## config.mk

```make
export PLATFORM = ihp-sg13g2
export DESIGN_NAME = write_decoder_regfile_16_flat
export DESIGN_NICKNAME = d
export VERILOG_FILES = /design/src/rtl/write_decoder_regfile_16_if.sv /design/src/rtl/write_decoder_regfile_16.sv /design/src/flat_wrapper.sv
export SDC_FILE = /design/constraint.sdc
export NUM_CORES = 1
export LEC_CHECK = 0
export BUFFER_PORTS_ARGS = -buffer_cell sg13g2_buf_2
export CAP_MARGIN = 5
export CORE_MARGIN = 17
export CORE_UTILIZATION = 27
export DETAILED_ROUTE_END_ITERATION = 12
export GPL_TIMING_DRIVEN = 0
export SYNTH_ARGS = -nofsm -noshare
export SYNTH_HDL_FRONTEND = slang
export SYNTH_SLANG_ARGS = --single-unit
```

## constraint.sdc

```tcl
create_clock -name clk -period 4 [get_ports clk]
set_clock_uncertainty 0.15 [all_clocks]
set_input_delay 0.2 -clock clk [delete_from_list [all_inputs] [get_ports clk]]
set_output_delay 0.2 -clock clk [all_outputs]
set_load 0.02 [all_outputs]
```

## src/rtl/write_decoder_regfile_16_if.sv

```systemverilog
// Write/clear request and dual read-port bundle for the 16-entry register file.
// master drives requests and read IDs; slave returns ready, busy, wordline and read data.
interface write_decoder_regfile_16_if #(
  parameter int DATA_W = 16
);
  logic              wr_valid;
  logic              wr_ready;
  logic [3:0]        wr_regid;
  logic [DATA_W-1:0] wr_data;
  logic              clr_req;
  logic              busy;
  logic [15:0]       wordline;
  logic [3:0]        rd_regid_a;
  logic [DATA_W-1:0] rd_data_a;
  logic [3:0]        rd_regid_b;
  logic [DATA_W-1:0] rd_data_b;

  modport master (
    output wr_valid, wr_regid, wr_data, clr_req, rd_regid_a, rd_regid_b,
    input  wr_ready, busy, wordline, rd_data_a, rd_data_b
  );

  modport slave (
    input  wr_valid, wr_regid, wr_data, clr_req, rd_regid_a, rd_regid_b,
    output wr_ready, busy, wordline, rd_data_a, rd_data_b
  );
endinterface

```

## src/rtl/write_decoder_regfile_16.sv

```systemverilog
// 16-entry register file write side: one-hot wordline decode, 1-cycle commit, 16-cycle sweep-clear.
// Reads are combinational with write bypass; wr_ready drops while clearing or when clr_req is seen.
module write_decoder_regfile_16 #(
  parameter int DATA_W  = 16,
  parameter bit ZERO_R0 = 1'b1
) (
  input  logic                       clk,
  input  logic                       rst,
  write_decoder_regfile_16_if.slave  bus
);
  typedef enum logic {IDLE, CLEAR} state_t;

  state_t            state;
  logic [3:0]        cnt;
  logic              busy_q;
  logic [15:0]       wordline_q;
  logic [DATA_W-1:0] regs [16];

  logic accept;
  logic commit;

  assign bus.wr_ready = (state == IDLE) && !bus.clr_req;
  assign accept       = bus.wr_valid && bus.wr_ready;
  // r0 writes still handshake and pulse the wordline, but never land in the array
  assign commit       = accept && !(ZERO_R0 && (bus.wr_regid == 4'h0));
  assign bus.busy     = busy_q;
  assign bus.wordline = wordline_q;

  always_comb begin
    bus.rd_data_a = regs[bus.rd_regid_a];
    if ((state == CLEAR) && (bus.rd_regid_a == cnt)) bus.rd_data_a = '0;
    if (commit && (bus.wr_regid == bus.rd_regid_a))  bus.rd_data_a = bus.wr_data;
  end

  always_comb begin
    bus.rd_data_b = regs[bus.rd_regid_b];
    if ((state == CLEAR) && (bus.rd_regid_b == cnt)) bus.rd_data_b = '0;
    if (commit && (bus.wr_regid == bus.rd_regid_b))  bus.rd_data_b = bus.wr_data;
  end

  // wordline is loaded one edge ahead during the sweep so it lines up with busy and cnt
  always_ff @(posedge clk) begin
    if (rst) begin
      state      <= IDLE;
      cnt        <= 4'h0;
      busy_q     <= 1'b0;
      wordline_q <= 16'h0000;
      for (int i = 0; i < 16; i++) regs[i] <= '0;
    end else begin
      case (state)
        IDLE: begin
          if (bus.clr_req) begin
            state      <= CLEAR;
            busy_q     <= 1'b1;
            cnt        <= 4'h0;
            wordline_q <= 16'h0001;
          end else begin
            wordline_q <= accept ? (16'h0001 << bus.wr_regid) : 16'h0000;
          end
          if (commit) regs[bus.wr_regid] <= bus.wr_data;
        end
        CLEAR: begin
          regs[cnt] <= '0;
          cnt       <= cnt + 4'd1;
          if (cnt == 4'hF) begin
            state      <= IDLE;
            busy_q     <= 1'b0;
            wordline_q <= 16'h0000;
          end else begin
            wordline_q <= 16'h0001 << (cnt + 4'd1);
          end
        end
        default: state <= IDLE;
      endcase
    end
  end
endmodule

```

## src/flat_wrapper.sv

```systemverilog
// flat-port wrapper written by rule: the top's interface ports become plain ports
module write_decoder_regfile_16_flat 
#(
  parameter int DATA_W  = 16,
  parameter bit ZERO_R0 = 1'b1
)
  (clk, rst, bus_wr_valid, bus_wr_regid, bus_wr_data, bus_clr_req, bus_rd_regid_a, bus_rd_regid_b, bus_wr_ready, bus_busy, bus_wordline, bus_rd_data_a, bus_rd_data_b);
  write_decoder_regfile_16_if #(.DATA_W(DATA_W)) bus_i ();
  input  logic clk;
  input  logic rst;
  input wire logic [$bits(bus_i.wr_valid)-1:0] bus_wr_valid;
  input wire logic [$bits(bus_i.wr_regid)-1:0] bus_wr_regid;
  input wire logic [$bits(bus_i.wr_data)-1:0] bus_wr_data;
  input wire logic [$bits(bus_i.clr_req)-1:0] bus_clr_req;
  input wire logic [$bits(bus_i.rd_regid_a)-1:0] bus_rd_regid_a;
  input wire logic [$bits(bus_i.rd_regid_b)-1:0] bus_rd_regid_b;
  output wire logic [$bits(bus_i.wr_ready)-1:0] bus_wr_ready;
  output wire logic [$bits(bus_i.busy)-1:0] bus_busy;
  output wire logic [$bits(bus_i.wordline)-1:0] bus_wordline;
  output wire logic [$bits(bus_i.rd_data_a)-1:0] bus_rd_data_a;
  output wire logic [$bits(bus_i.rd_data_b)-1:0] bus_rd_data_b;
  assign bus_i.wr_valid = bus_wr_valid;
  assign bus_i.wr_regid = bus_wr_regid;
  assign bus_i.wr_data = bus_wr_data;
  assign bus_i.clr_req = bus_clr_req;
  assign bus_i.rd_regid_a = bus_rd_regid_a;
  assign bus_i.rd_regid_b = bus_rd_regid_b;
  assign bus_wr_ready = bus_i.wr_ready;
  assign bus_busy = bus_i.busy;
  assign bus_wordline = bus_i.wordline;
  assign bus_rd_data_a = bus_i.rd_data_a;
  assign bus_rd_data_b = bus_i.rd_data_b;
  write_decoder_regfile_16 #(.DATA_W(DATA_W), .ZERO_R0(ZERO_R0)) u_core (.clk(clk), .rst(rst), .bus(bus_i));
endmodule
```

Yosys cells after proc, flatten, opt, wreduce, memory -nomap -nowiden
Memories as Yosys holds them, arrays and structs flattened.
Cells that the tools add are included.
Storage, ports and cells
  ROM bits: 0
  logic and storage cells: 60
  latch bits: 0
  input bits: 32
  bits in registers: 22
  output and inout port bits: 50
  memory bits (writable): 256
  memories: 1
Operators by class
  multipliers: 0
  equality and inequality tests: 7
  div/mod/pow operators: 0
  shift-type cells: 2
  $lt $le $gt $ge: 0
  bitwise logic cells: 1
  reduce and logical (&&, ||, !) cells: 13
  add/sub/neg operators: 1
  multiplexer cells: 31
Memories
  u_core.regs: words 16, width 16, read ports 2, clocked after memory_dff 0, wr ports 16, line write_decoder_regfile_16.sv:17  | logic [DATA_W-1:0] regs [16];
Operators by type and width (number)
  $mux W16: 9
  $pmux W16 S2: 1
  $reduce_or A16 Y1: 2
  $shl A1 B4 Y16 const A: 2
  $eq A4 B4 Y1: 4
  $mux W1: 15
  $mux W4: 3
  $pmux W4 S2: 1
  $logic_and A1 B1 Y1: 7
  $add A4 B1 Y4 const B: 1
  $eq A4 B4 Y1 const B: 1
  $logic_not A4 Y1: 1
  $ne A2 B2 Y1 const B: 2
  $pmux W1 S2: 2
  $logic_not A1 Y1: 2
  $reduce_and A2 Y1: 1
  $not A1 Y1: 1

Depth between registers and ports, before layout
Gate-level depths: netlist (run 1).
  word-level depth: 11
  mapped depth: 11

Worst setup path before layout (run 1)
OpenSTA, ideal clock, no wires.
  path type: input to output
  start point: in bus_rd_regid_b[3]
  end point: out bus_rd_data_b[3]
  buffers on the path: 2
  cell stages on the path: 6
  arrival time: 1.293 ns
  path slack: 2.357 ns
  cells stage by stage: buf_2 > buf_1 > mux4_1 > a22oi_1 > nand2_1 > a21o_1
Between the ends
  cells in the longest elaborated chain, start to end: 4
Ends and longest elaborated chain
  start, declared: line flat_wrapper.sv:16  | input wire logic [$bits(bus_i.rd_regid_b)-1:0] bus_rd_regid_b;
  parallel branches: the longest is 3 deep, another holds $mem_v2 Z16 W16
  $mux W16 *: line write_decoder_regfile_16.sv:38  | if (commit && (bus.wr_regid == bus.rd_regid_b)) bus.rd_data_b = bus.wr_data;
  end, declared: line flat_wrapper.sv:21  | output wire logic [$bits(bus_i.rd_data_b)-1:0] bus_rd_data_b;
Mark *: on every way between the ends.

Worst setup path in the final report (run 1)
  start point: in bus_rd_regid_a[0]
  end point: out bus_rd_data_a[2]
Between the ends
  cells in the longest elaborated chain, start to end: 4
Ends and longest elaborated chain
  start, declared: line flat_wrapper.sv:15  | input wire logic [$bits(bus_i.rd_regid_a)-1:0] bus_rd_regid_a;
  parallel branches: the longest is 3 deep, another holds $mem_v2 Z16 W16
  $mux W16 *: line write_decoder_regfile_16.sv:32  | if (commit && (bus.wr_regid == bus.rd_regid_a)) bus.rd_data_a = bus.wr_data;
  end, declared: line flat_wrapper.sv:20  | output wire logic [$bits(bus_i.rd_data_a)-1:0] bus_rd_data_a;
Marked as above.

==> results.json, run 1 <==
{
  "via_per_inst": 6.61,
  "cts_setup_buffers": 0,
  "die_w_um": 369,
  "hold_viol": 0,
  "switching_power_mw": 1.22,
  "antenna_found_initial": 0,
  "clk_pin_slew_ns": 0.03,
  "fanout_violations": 0,
  "drive_gt1_frac": 0.105,
  "tightest_slew_ns": 0.594,
  "ys_seq_elements": 278,
  "startpoint_type": "input pin",
  "fin_cells": 1926,
  "max_cap_viol_count": 0,
  "synth-seq-area-share": 0.450,
  "wl_per_cell_um": 41.9,
  "root_buffer": "buf_16",
  "hpwlAfterDp_mm": 65.7,
  "cts.path.max_buffers": 3,
  "p_total_mw": 7.07,
  "synth_area_leaders": "dfrbpq_1 45%, mux4_1 16%, mux2_1 15%",
  "h-tree-depth": 3,
  "syn-cell-area_um2": 30300,
  "hp-class": "in -> reg",
  "crit_arrival_ns": 2.51,
  "numCtsBuffers": 44,
  "dp.cells": 1875,
  "numPortBuffers": 70,
  "nNetsFinal": 1954,
  "syn_to_final_growth_pct": 18.8,
  "rsz0062_at_grt": "no",
  "synth_common_cells": "278 x dfrbpq_1, 255 x nor2b_1, 244 x mux2_1",
  "setup_tns_ns": 0,
  "synth_top_area_frac": 0.450,
  "worstSetupEndpointType": "output pin",
  "final-setup-viol-count": 0,
  "cts_tree": "done",
  "io_pins": 82,
  "pwr-share-seq": 0.541,
  "cp_max_fo": 8,
  "routed_wl_mm": 80.7,
  "ant_nets": 0,
  "avgSynthCellArea_um2": 21.3,
  "dr.pass1.iters": 5,
  "gr-total-overflow": 0,
  "die_y_um": 369,
  "route.detailed.drc": 0,
  "synth_xor_area_frac": 0.00815,
  "power_frac_comb": 0.079,
  "worstSkewPairLatency_ns": 0.27,
  "synth_comb_area_leader": "multiplexers",
  "synth_top_cell_by_area": "dfrbpq_1",
  "fmax_mhz": 349,
  "synth_cell_type_count": 32,
  "place_ws_ns": 1.22,
  "core_region_area_um2": 111000,
  "drv_slew": 0,
  "vias": 12700,
  "first_iter_violations": 843,
  "yosys_most_used_dff": "dfrbpq_1",
  "required_ns": 3.65,
  "fin_crit_ns": 2.86,
  "place_congestion": 0.613,
  "grt_max_degree": 9,
  "status": "completed",
  "setup.worst_path.class": "in -> out",
  "grt_pass1_wl_mm": 113,
  "cts.sinks": 278,
  "antennaDiodeCount": 0,
  "die_area_um2": 136000,
  "synth-simple-area-share": 0.123,
  "muxShareOfSynthArea": 0.307,
  "ir_drop_mv": 3.47,
  "grt.total_usage": 0.0757,
  "p_leak_nw": 4910,
  "post-route-period-util": 0.716,
  "worst_slack_ns": 1.14,
  "yosysMostFrequentCell": "dfrbpq_1",
  "swShare": 0.172,
  "syn_inst": 1419,
  "num_tap_cells": 0,
  "rows": 88,
  "grt_pass1_vias": 13200,
  "p_int_mw": 5.85,
  "p_clk_frac": 0.380,
  "power_density_nw_per_um2": 197,
  "yosysWarnings": 1,
  "start_util": 0.272,
  "synth_compound_area_frac": 0.0466,
  "relSlewSlack": 0.763
}
==> per-stage QoR <==
step | util | cell area [µm²] | hold slack [ns]
after floorplan | - | 32300 | 0.114
after global placement | 0.296 | 32900 | 0.125
after detailed placement | 0.303 | 33700 | 0.128
after CTS | 0.324 | 36000 | 0.0780
after global routing | 0.324 | 36000 | 0.0922
final | 0.324 | 36000 | 0.130
==> critical path, cell delays in order <==
cell     delay, ns
buf_1         0.16
buf_2         0.15
buf_1         0.29
buf_2         0.21
buf_1         0.46
mux4_1        0.38
a22oi_1       0.11
nand2_1       0.06
a22oi_1       0.25
inv_1         0.11
buf_2         0.12
==> routing by layer <==
metal,vias to the layer above,wire (µm),track usage
Metal3,522,38700,0.132
Metal2,5990,36300,0.162
Metal5,-,1850,0.00602
Metal4,66,3850,0.00426
Metal1,6152,-,-
==> cell type report <==
cell class / count / area (µm²)
inverter: 21 / 114
clock buffer: 49 / 2220
clock inverter: 1 / 7.26
tie: 278 / 2020
fill: 7071 / 75200
sequential: 278 / 13600
timing repair buffer: 180 / 1440
buffer: 178 / 1830
multi-input combinational: 941 / 14700
==> worst paths after layout <==
kind	startpoint	end	slack [ns]	depth (start not counted)
hold reg to reg	u_core.regs[0][12]$_SDFFCE_PN0P_	u_core.regs[0][12]$_SDFFCE_PN0P_	0.14	1
setup / recovery	bus_rd_regid_a[0]	bus_rd_data_a[2]	1.14	11
hold / removal	bus_wr_regid[3]	u_core.bus.wordline[7]$_SDFF_PP0_	0.13	4
setup reg to reg	u_core.state$_SDFF_PP0_	u_core.regs[1][7]$_SDFFCE_PN0P_	1.46	13
==> cells in the final DEF (no fill, tap or decap) <==
cell type      Yosys  layout
buf_2             38     108
nand4_1            2       2
o21ai_1            5       5
and2_1            56      56
a22oi_1           95      95
mux2_1           244     244
dlygate4sd3_1      0       1
nor2_1            30      30
nand2_2            3       3
a21o_1            16      16
nor4_1             1       1
nor3_1             7       7
and3_1             2       2
nand2b_1           2       2
a221oi_1           3       3
a21oi_1            8       8
buf_4             24      24
or4_1              1       1
nor2b_1          255     255
nor2_2             2       2
buf_8             11      11
nand3_1           14      14
a21oi_2            1       1
tiehi              1     278
and4_1             1       1
xor2_1             9       9
buf_16             3      52
nand2_1           48      48
dfrbpq_1         278     278
xnor2_1            8       8
inv_1             21      21
mux4_1           128     128
inv_2              0       1
buf_1            102     211
==> repair_timing <==
action	CTS	global route
resized for setup	0	0
endpoints found under the hold margin	1	0
hold buffers	1	0
==> registers in the layout (all words and copies together), names as in the netlist <==
name / count
u_core.regs: 256
u_core.bus.wordline: 16
u_core.cnt: 4
u_core.bus.busy: 1
u_core.state: 1
==> power groups by stage <==
| stage | clock network, mW | logic [mW] | registers [mW] |
|---|---|---|---|
| floorplan | 0 | 0.369 | 3.85 |
| global placement | 0 | 0.505 | 3.85 |
| detailed placement | 0 | 0.539 | 3.86 |
| CTS | 2.69 | 0.541 | 3.82 |
| global route | 2.80 | 0.581 | 3.83 |
| finish | 2.69 | 0.556 | 3.83 |
==> kinds of logic after synthesis <==
kind of cell | after synthesis
multiplexers | 372
AND/OR/NAND/NOR | 424
flip-flops | 278
buffers and inverters | 199
AO/OA/AOI/OAI | 128
XOR/XNOR | 17
other | 1
Note: power is estimated with default switching activity, not from simulation.
==> inputs of run 2 (changes only) <==
==> constraint.sdc (replaced) <==
create_clock -name clk -period 2.43 [get_ports clk]
set_clock_uncertainty 0.15 [all_clocks]
set_input_delay 0.1215 -clock clk [delete_from_list [all_inputs] [get_ports clk]]
set_output_delay 0.1215 -clock clk [all_outputs]
set_load 0.02 [all_outputs]
==> run 2 against run 1 <==
  * Hold slack worse by 0.069 ns
  * Via count grew 0.42%
  * Global-route usage is essentially flat
  * Utilization grew 0.091 points
  * Sequential cell count stayed put
  * Critical endpoint is now bus_rd_data_b[13]
  * Largest power group unchanged
==> results.json, run 2 (synthesis gave the netlist of run 1 again) <==
{
  "layout_common_cells": "278 x dfrbpq_1, 278 x tiehi, 255 x nor2b_1",
  "max_cap_viol_count": 0,
  "antenna_found_initial": 0,
  "clk_pin_slew_ns": 0.02,
  "h-tree-depth": 3,
  "required_ns": 2.16,
  "ir_drop_mv": 5.74,
  "die_area_um2": 136000,
  "via_per_inst": 6.62,
  "whs_ns": 0.0611,
  "layout.core_utilization": 0.324,
  "largest_register_ffs": 256,
  "power_density_nw_per_um2": 323,
  "grt.total_usage": 0.0758,
  "wl_per_cell_um": 42.0,
  "worstSkewPairLatency_ns": 0.27,
  "worst_path_largest_cell_delay_ns": 0.35,
  "first_iter_violations": 859,
  "cp_cell_sequence": "buf_2 > buf_2 > buf_1 > buf_2 > buf_1 > and2_1 > buf_1 > a22oi_1 > nand2_1 > a21o_1 > buf_2",
  "startpoint_type": "input pin",
  "final-setup-viol-count": 0,
  "nNetsFinal": 1958,
  "start_util": 0.272,
  "status": "completed",
  "regMostFlops": "u_core.regs",
  "fmax_mhz": 420,
  "critPathTopFamily": "buffers and inverters",
  "worstSetupEndpointType": "output pin",
  "ant_nets": 0,
  "numPortBuffers": 70,
  "die_y_um": 369,
  "rsz0062_at_grt": "no",
  "routed_wl_mm": 81.0,
  "place_congestion": 0.613,
  "root_buffer": "buf_16",
  "cts.path.max_buffers": 3,
  "antennaDiodeCount": 0,
  "routed-wl-metal4_mm": 4.36,
  "cts_tree": "done",
  "p_total_mw": 11.6,
  "tightest_slew_ns": 0.516,
  "crit_path_frequent_cell": "buf_2",
  "dr.pass1.iters": 5,
  "slowest_stage": "buf_1",
  "syn_to_final_growth_pct": 19.1,
  "drv_slew": 0,
  "vias": 12800,
  "crit_buf_inv": 7,
  "metal2_length_mm": 36.0,
  "crit_arrival_ns": 2.11,
  "hold_viol": 0,
  "relSlewSlack": 0.794,
  "die_w_um": 369,
  "p_leak_nw": 4900,
  "post-route-period-util": 0.980,
  "fin_cells": 1930,
  "cts.sinks": 278,
  "metal3_length_mm": 38.5,
  "dp.cells": 1875,
  "grt_max_degree": 9,
  "core_region_area_um2": 111000,
  "grt_pass1_wl_mm": 114,
  "route.detailed.drc": 0,
  "io_pins": 82,
  "num_tap_cells": 0,
  "grt_pass1_vias": 13300,
  "hp-class": "in -> reg",
  "setup.worst_path.class": "in -> out",
  "numCtsBuffers": 44,
  "hpwlAfterDp_mm": 65.7,
  "fanout_violations": 0,
  "gr-total-overflow": 0,
  "rows": 88,
  "fin_crit_ns": 2.38,
  "drive_gt1_frac": 0.116,
  "cp_max_fo": 8
}
run 2: what timing repair did:
action | CTS | global route
setup endpoints to repair | 55 | 99
pin swaps | 0 | 1
setup buffers | 1 | 1
hold buffers | 3 | 0
gates resized for setup | 10 | 11
endpoints found under the hold margin | 5 | 0
gates cloned | 0 | 0
run 2: tightest hold or removal path: cells and delay by family:
kind | cells | cell delay [ns]
and+or+nand+nor | 2 | 0.16
buffers and inverters | 1 | 0.09
AOI/OAI and AO/OA | 1 | 0.07
run 2: report_power, final:
| group | internal, mW | switching [mW] |
|---|---|---|
| sequential | 6.27 | 0.0258 |
| combinational | 0.421 | 0.496 |
| clock | 2.93 | 1.49 |
| total | 9.63 | 2.01 |
run 2: final timing paths:
check / startpoint / endpoint / slack, ns / depth (start not counted)
hold reg to reg: u_core.regs[0][12]$_SDFFCE_PN0P_ / u_core.regs[0][12]$_SDFFCE_PN0P_ / 0.14 / 1
setup reg to reg: u_core.state$_SDFF_PP0_ / u_core.regs[10][5]$_SDFFCE_PN0P_ / 0.10 / 13
hold / removal: bus_wr_regid[1] / u_core.bus.wordline[8]$_SDFF_PP0_ / 0.06 / 4
setup / recovery: bus_rd_regid_b[1] / bus_rd_data_b[13] / 0.05 / 11
run 2: metal layers:
| layer | part of all wire | global-route usage |
|---|---|---|
| Metal5 | 0.027 | 0.00602 |
| Metal2 | 0.44 | 0.162 |
| Metal3 | 0.47 | 0.133 |
| Metal4 | 0.054 | 0.00442 |
run 2: cell type report:
| cell class | instances | area, µm² |
|---|---|---|
| clock inverters | 1 | 7.26 |
| tie cells | 278 | 2020 |
| fillers | 7068 | 75100 |
| plain buffers | 178 | 1830 |
| inverters | 21 | 114 |
| clock buffers | 49 | 2220 |
| flip-flops and latches | 278 | 13600 |
| repair buffers | 184 | 1530 |
| multi-input cells | 941 | 14700 |
run 2: stage by stage:
step | area (µm²) | setup TNS [ns] | setup slack (ns)
after global routing | 36100 | 0 | 0.000398
after CTS | 36000 | 0 | 0.00452
final | 36100 | 0 | 0.0489
after detailed placement | 33700 | -2.24 | -0.190
after floorplan | 32300 | 0 | 0.919
after global placement | 32900 | 0 | 0.346
==> inputs of run 3 (changes only) <==
--- a/config.mk
+++ b/config.mk
@@ -8,9 +8,10 @@
 export BUFFER_PORTS_ARGS = -buffer_cell sg13g2_buf_2
 export CAP_MARGIN = 5
 export CORE_MARGIN = 17
-export CORE_UTILIZATION = 27
+export CORE_UTILIZATION = 40
 export DETAILED_ROUTE_END_ITERATION = 12
 export GPL_TIMING_DRIVEN = 0
+export RECOVER_POWER = 100
 export SYNTH_ARGS = -nofsm -noshare
 export SYNTH_HDL_FRONTEND = slang
 export SYNTH_SLANG_ARGS = --single-unit
==> run 3 against run 2 <==
  * Sequential power about the same
  * Design area down 0.63%
  * Sequential share of layout area up 0.24 points
==> results.json, run 3 (synthesis gave the netlist of run 1 again) <==
{
  "layout_common_cells": "278 x dfrbpq_1, 278 x tiehi, 255 x nor2b_1",
  "core_region_area_um2": 74700,
  "nNetsFinal": 1963,
  "drive_gt1_frac": 0.0982,
  "grt_max_degree": 11,
  "tightest_slew_ns": 0.590,
  "antennaDiodeCount": 0,
  "slowest_stage": "a221oi_1",
  "dr.pass1.iters": 5,
  "final-setup-viol-count": 0,
  "grt_pass1_vias": 13100,
  "required_ns": 2.48,
  "crit_path_frequent_cell": "buf_8",
  "relSlewSlack": 0.765,
  "cp_cell_sequence": "buf_8 > buf_2 > nand2b_1 > buf_2 > buf_8 > buf_2 > nand2_1 > a221oi_1 > nand2_2 > buf_8 > buf_8 > buf_1 > mux2_1",
  "root_buffer": "buf_8",
  "routed_wl_mm": 87.8,
  "numCtsBuffers": 44,
  "fanout_violations": 0,
  "hold_viol": 0,
  "cts.path.max_buffers": 3,
  "fin_cells": 1935,
  "numPortBuffers": 70,
  "cp_max_fo": 8,
  "power_density_nw_per_um2": 317,
  "worst_path_largest_cell_delay_ns": 0.33,
  "num_tap_cells": 0,
  "rows": 72,
  "max_cap_viol_count": 0,
  "clk_pin_slew_ns": 0.03,
  "hpwlAfterDp_mm": 65.8,
  "grt.total_usage": 0.118,
  "fin_crit_ns": 2.37,
  "syn_to_final_growth_pct": 18.4,
  "route.detailed.drc": 0,
  "startpoint_type": "flop",
  "path_depth": 13,
  "crit_arrival_ns": 2.42,
  "io_pins": 82,
  "grt_pass1_wl_mm": 121,
  "die_y_um": 309,
  "via_per_inst": 6.87,
  "hp-class": "in -> reg",
  "post-route-period-util": 0.977,
  "worst_slack_ns": 0.0559,
  "worst-r2r-cell-count": 13,
  "die_w_um": 309,
  "gr-total-overflow": 0,
  "cts_tree": "done",
  "die_area_um2": 95500,
  "status": "completed",
  "worstSetupEndpointType": "flop",
  "worstSkewPairLatency_ns": 0.32,
  "place_ws_ns": -0.314,
  "place_congestion": 0.491,
  "regMostFlops": "u_core.regs",
  "h-tree-depth": 3,
  "fmax_mhz": 421,
  "largest_register_ffs": 256,
  "vias": 13300,
  "setup.worst_path.class": "reg -> reg",
  "start_util": 0.405,
  "crit_buf_inv": 8,
  "drv_slew": 0,
  "first_iter_violations": 1033,
  "ir_drop_mv": 7.47,
  "antenna_found_initial": 0,
  "cts.sinks": 278,
  "critPathTopFamily": "buffers and inverters",
  "p_leak_nw": 2650,
  "rsz0062_at_grt": "no",
  "dp.cells": 1874,
  "min_path_cells": 4,
  "wl_per_cell_um": 45.4,
  "ant_nets": 0,
  "fillCellCount": 4170
}
## run 3: area by class of cell
cell class                 instances  area, µm²  share of cell area
buffer                           177       1670              0.0465
clock buffer                      49       2030              0.0566
clock inverter                     1       7.26            0.000203
inverter                          21        114             0.00319
multi-input combinational        941      14700               0.411
sequential                       278      13600               0.380
tie                              278       2020              0.0563
timing repair buffer             190       1660              0.0464
## run 3: final timing paths
check / from / endpoint / slack [ns]
hold / removal: bus_wr_data[7] / u_core.regs[4][7]$_SDFFCE_PN0P_ / 0.06
hold reg to reg: u_core.regs[0][10]$_SDFFCE_PN0P_ / u_core.regs[0][10]$_SDFFCE_PN0P_ / 0.13
setup / recovery: u_core.state$_SDFF_PP0_ / u_core.regs[15][10]$_SDFFCE_PN0P_ / 0.06
setup reg to reg: u_core.state$_SDFF_PP0_ / u_core.regs[15][10]$_SDFFCE_PN0P_ / 0.06
## run 3: layer usage
metal	up-vias	global-route usage	wire length, µm
Metal5	-	0	122
Metal2	6406	0.273	40000
Metal1	6166	-	-
Metal4	19	0.00965	6450
Metal3	711	0.199	41100
## run 3: where the power goes
group / total [mW] / switching (mW) / internal [mW]
combinational: 0.948 / 0.525 / 0.423
sequential: 6.29 / 0.0245 / 6.27
clock: 4.13 / 1.47 / 2.66
## run 3: worst min-delay path, stage by stage
cell and delay (ns):
buf_2 0.07, and2_1 0.07, buf_1 0.12, mux2_1 0.13
## run 3: timing repair
action	4_1_cts	5_1_grt
endpoints found under the hold margin	12	0
endpoints found under the setup margin	150	84
pin swaps	1	1
setup buffers	1	0
hold buffers	10	0
resized for setup	27	15
## run 3: stage by stage
step                area (µm²)  hold WS, ns  total power [mW]  setup TNS, ns  utilization
finish                   35800       0.0584              11.4              0        0.479
global route             35800       0.0455              11.6              0        0.479
CTS                      36000       0.0461              11.3              0        0.482
detailed placement       33700        0.129              7.26         -25.76        0.451
global placement         32900        0.124              7.20              0        0.441
floorplan                32300       0.0954              6.95              0            -
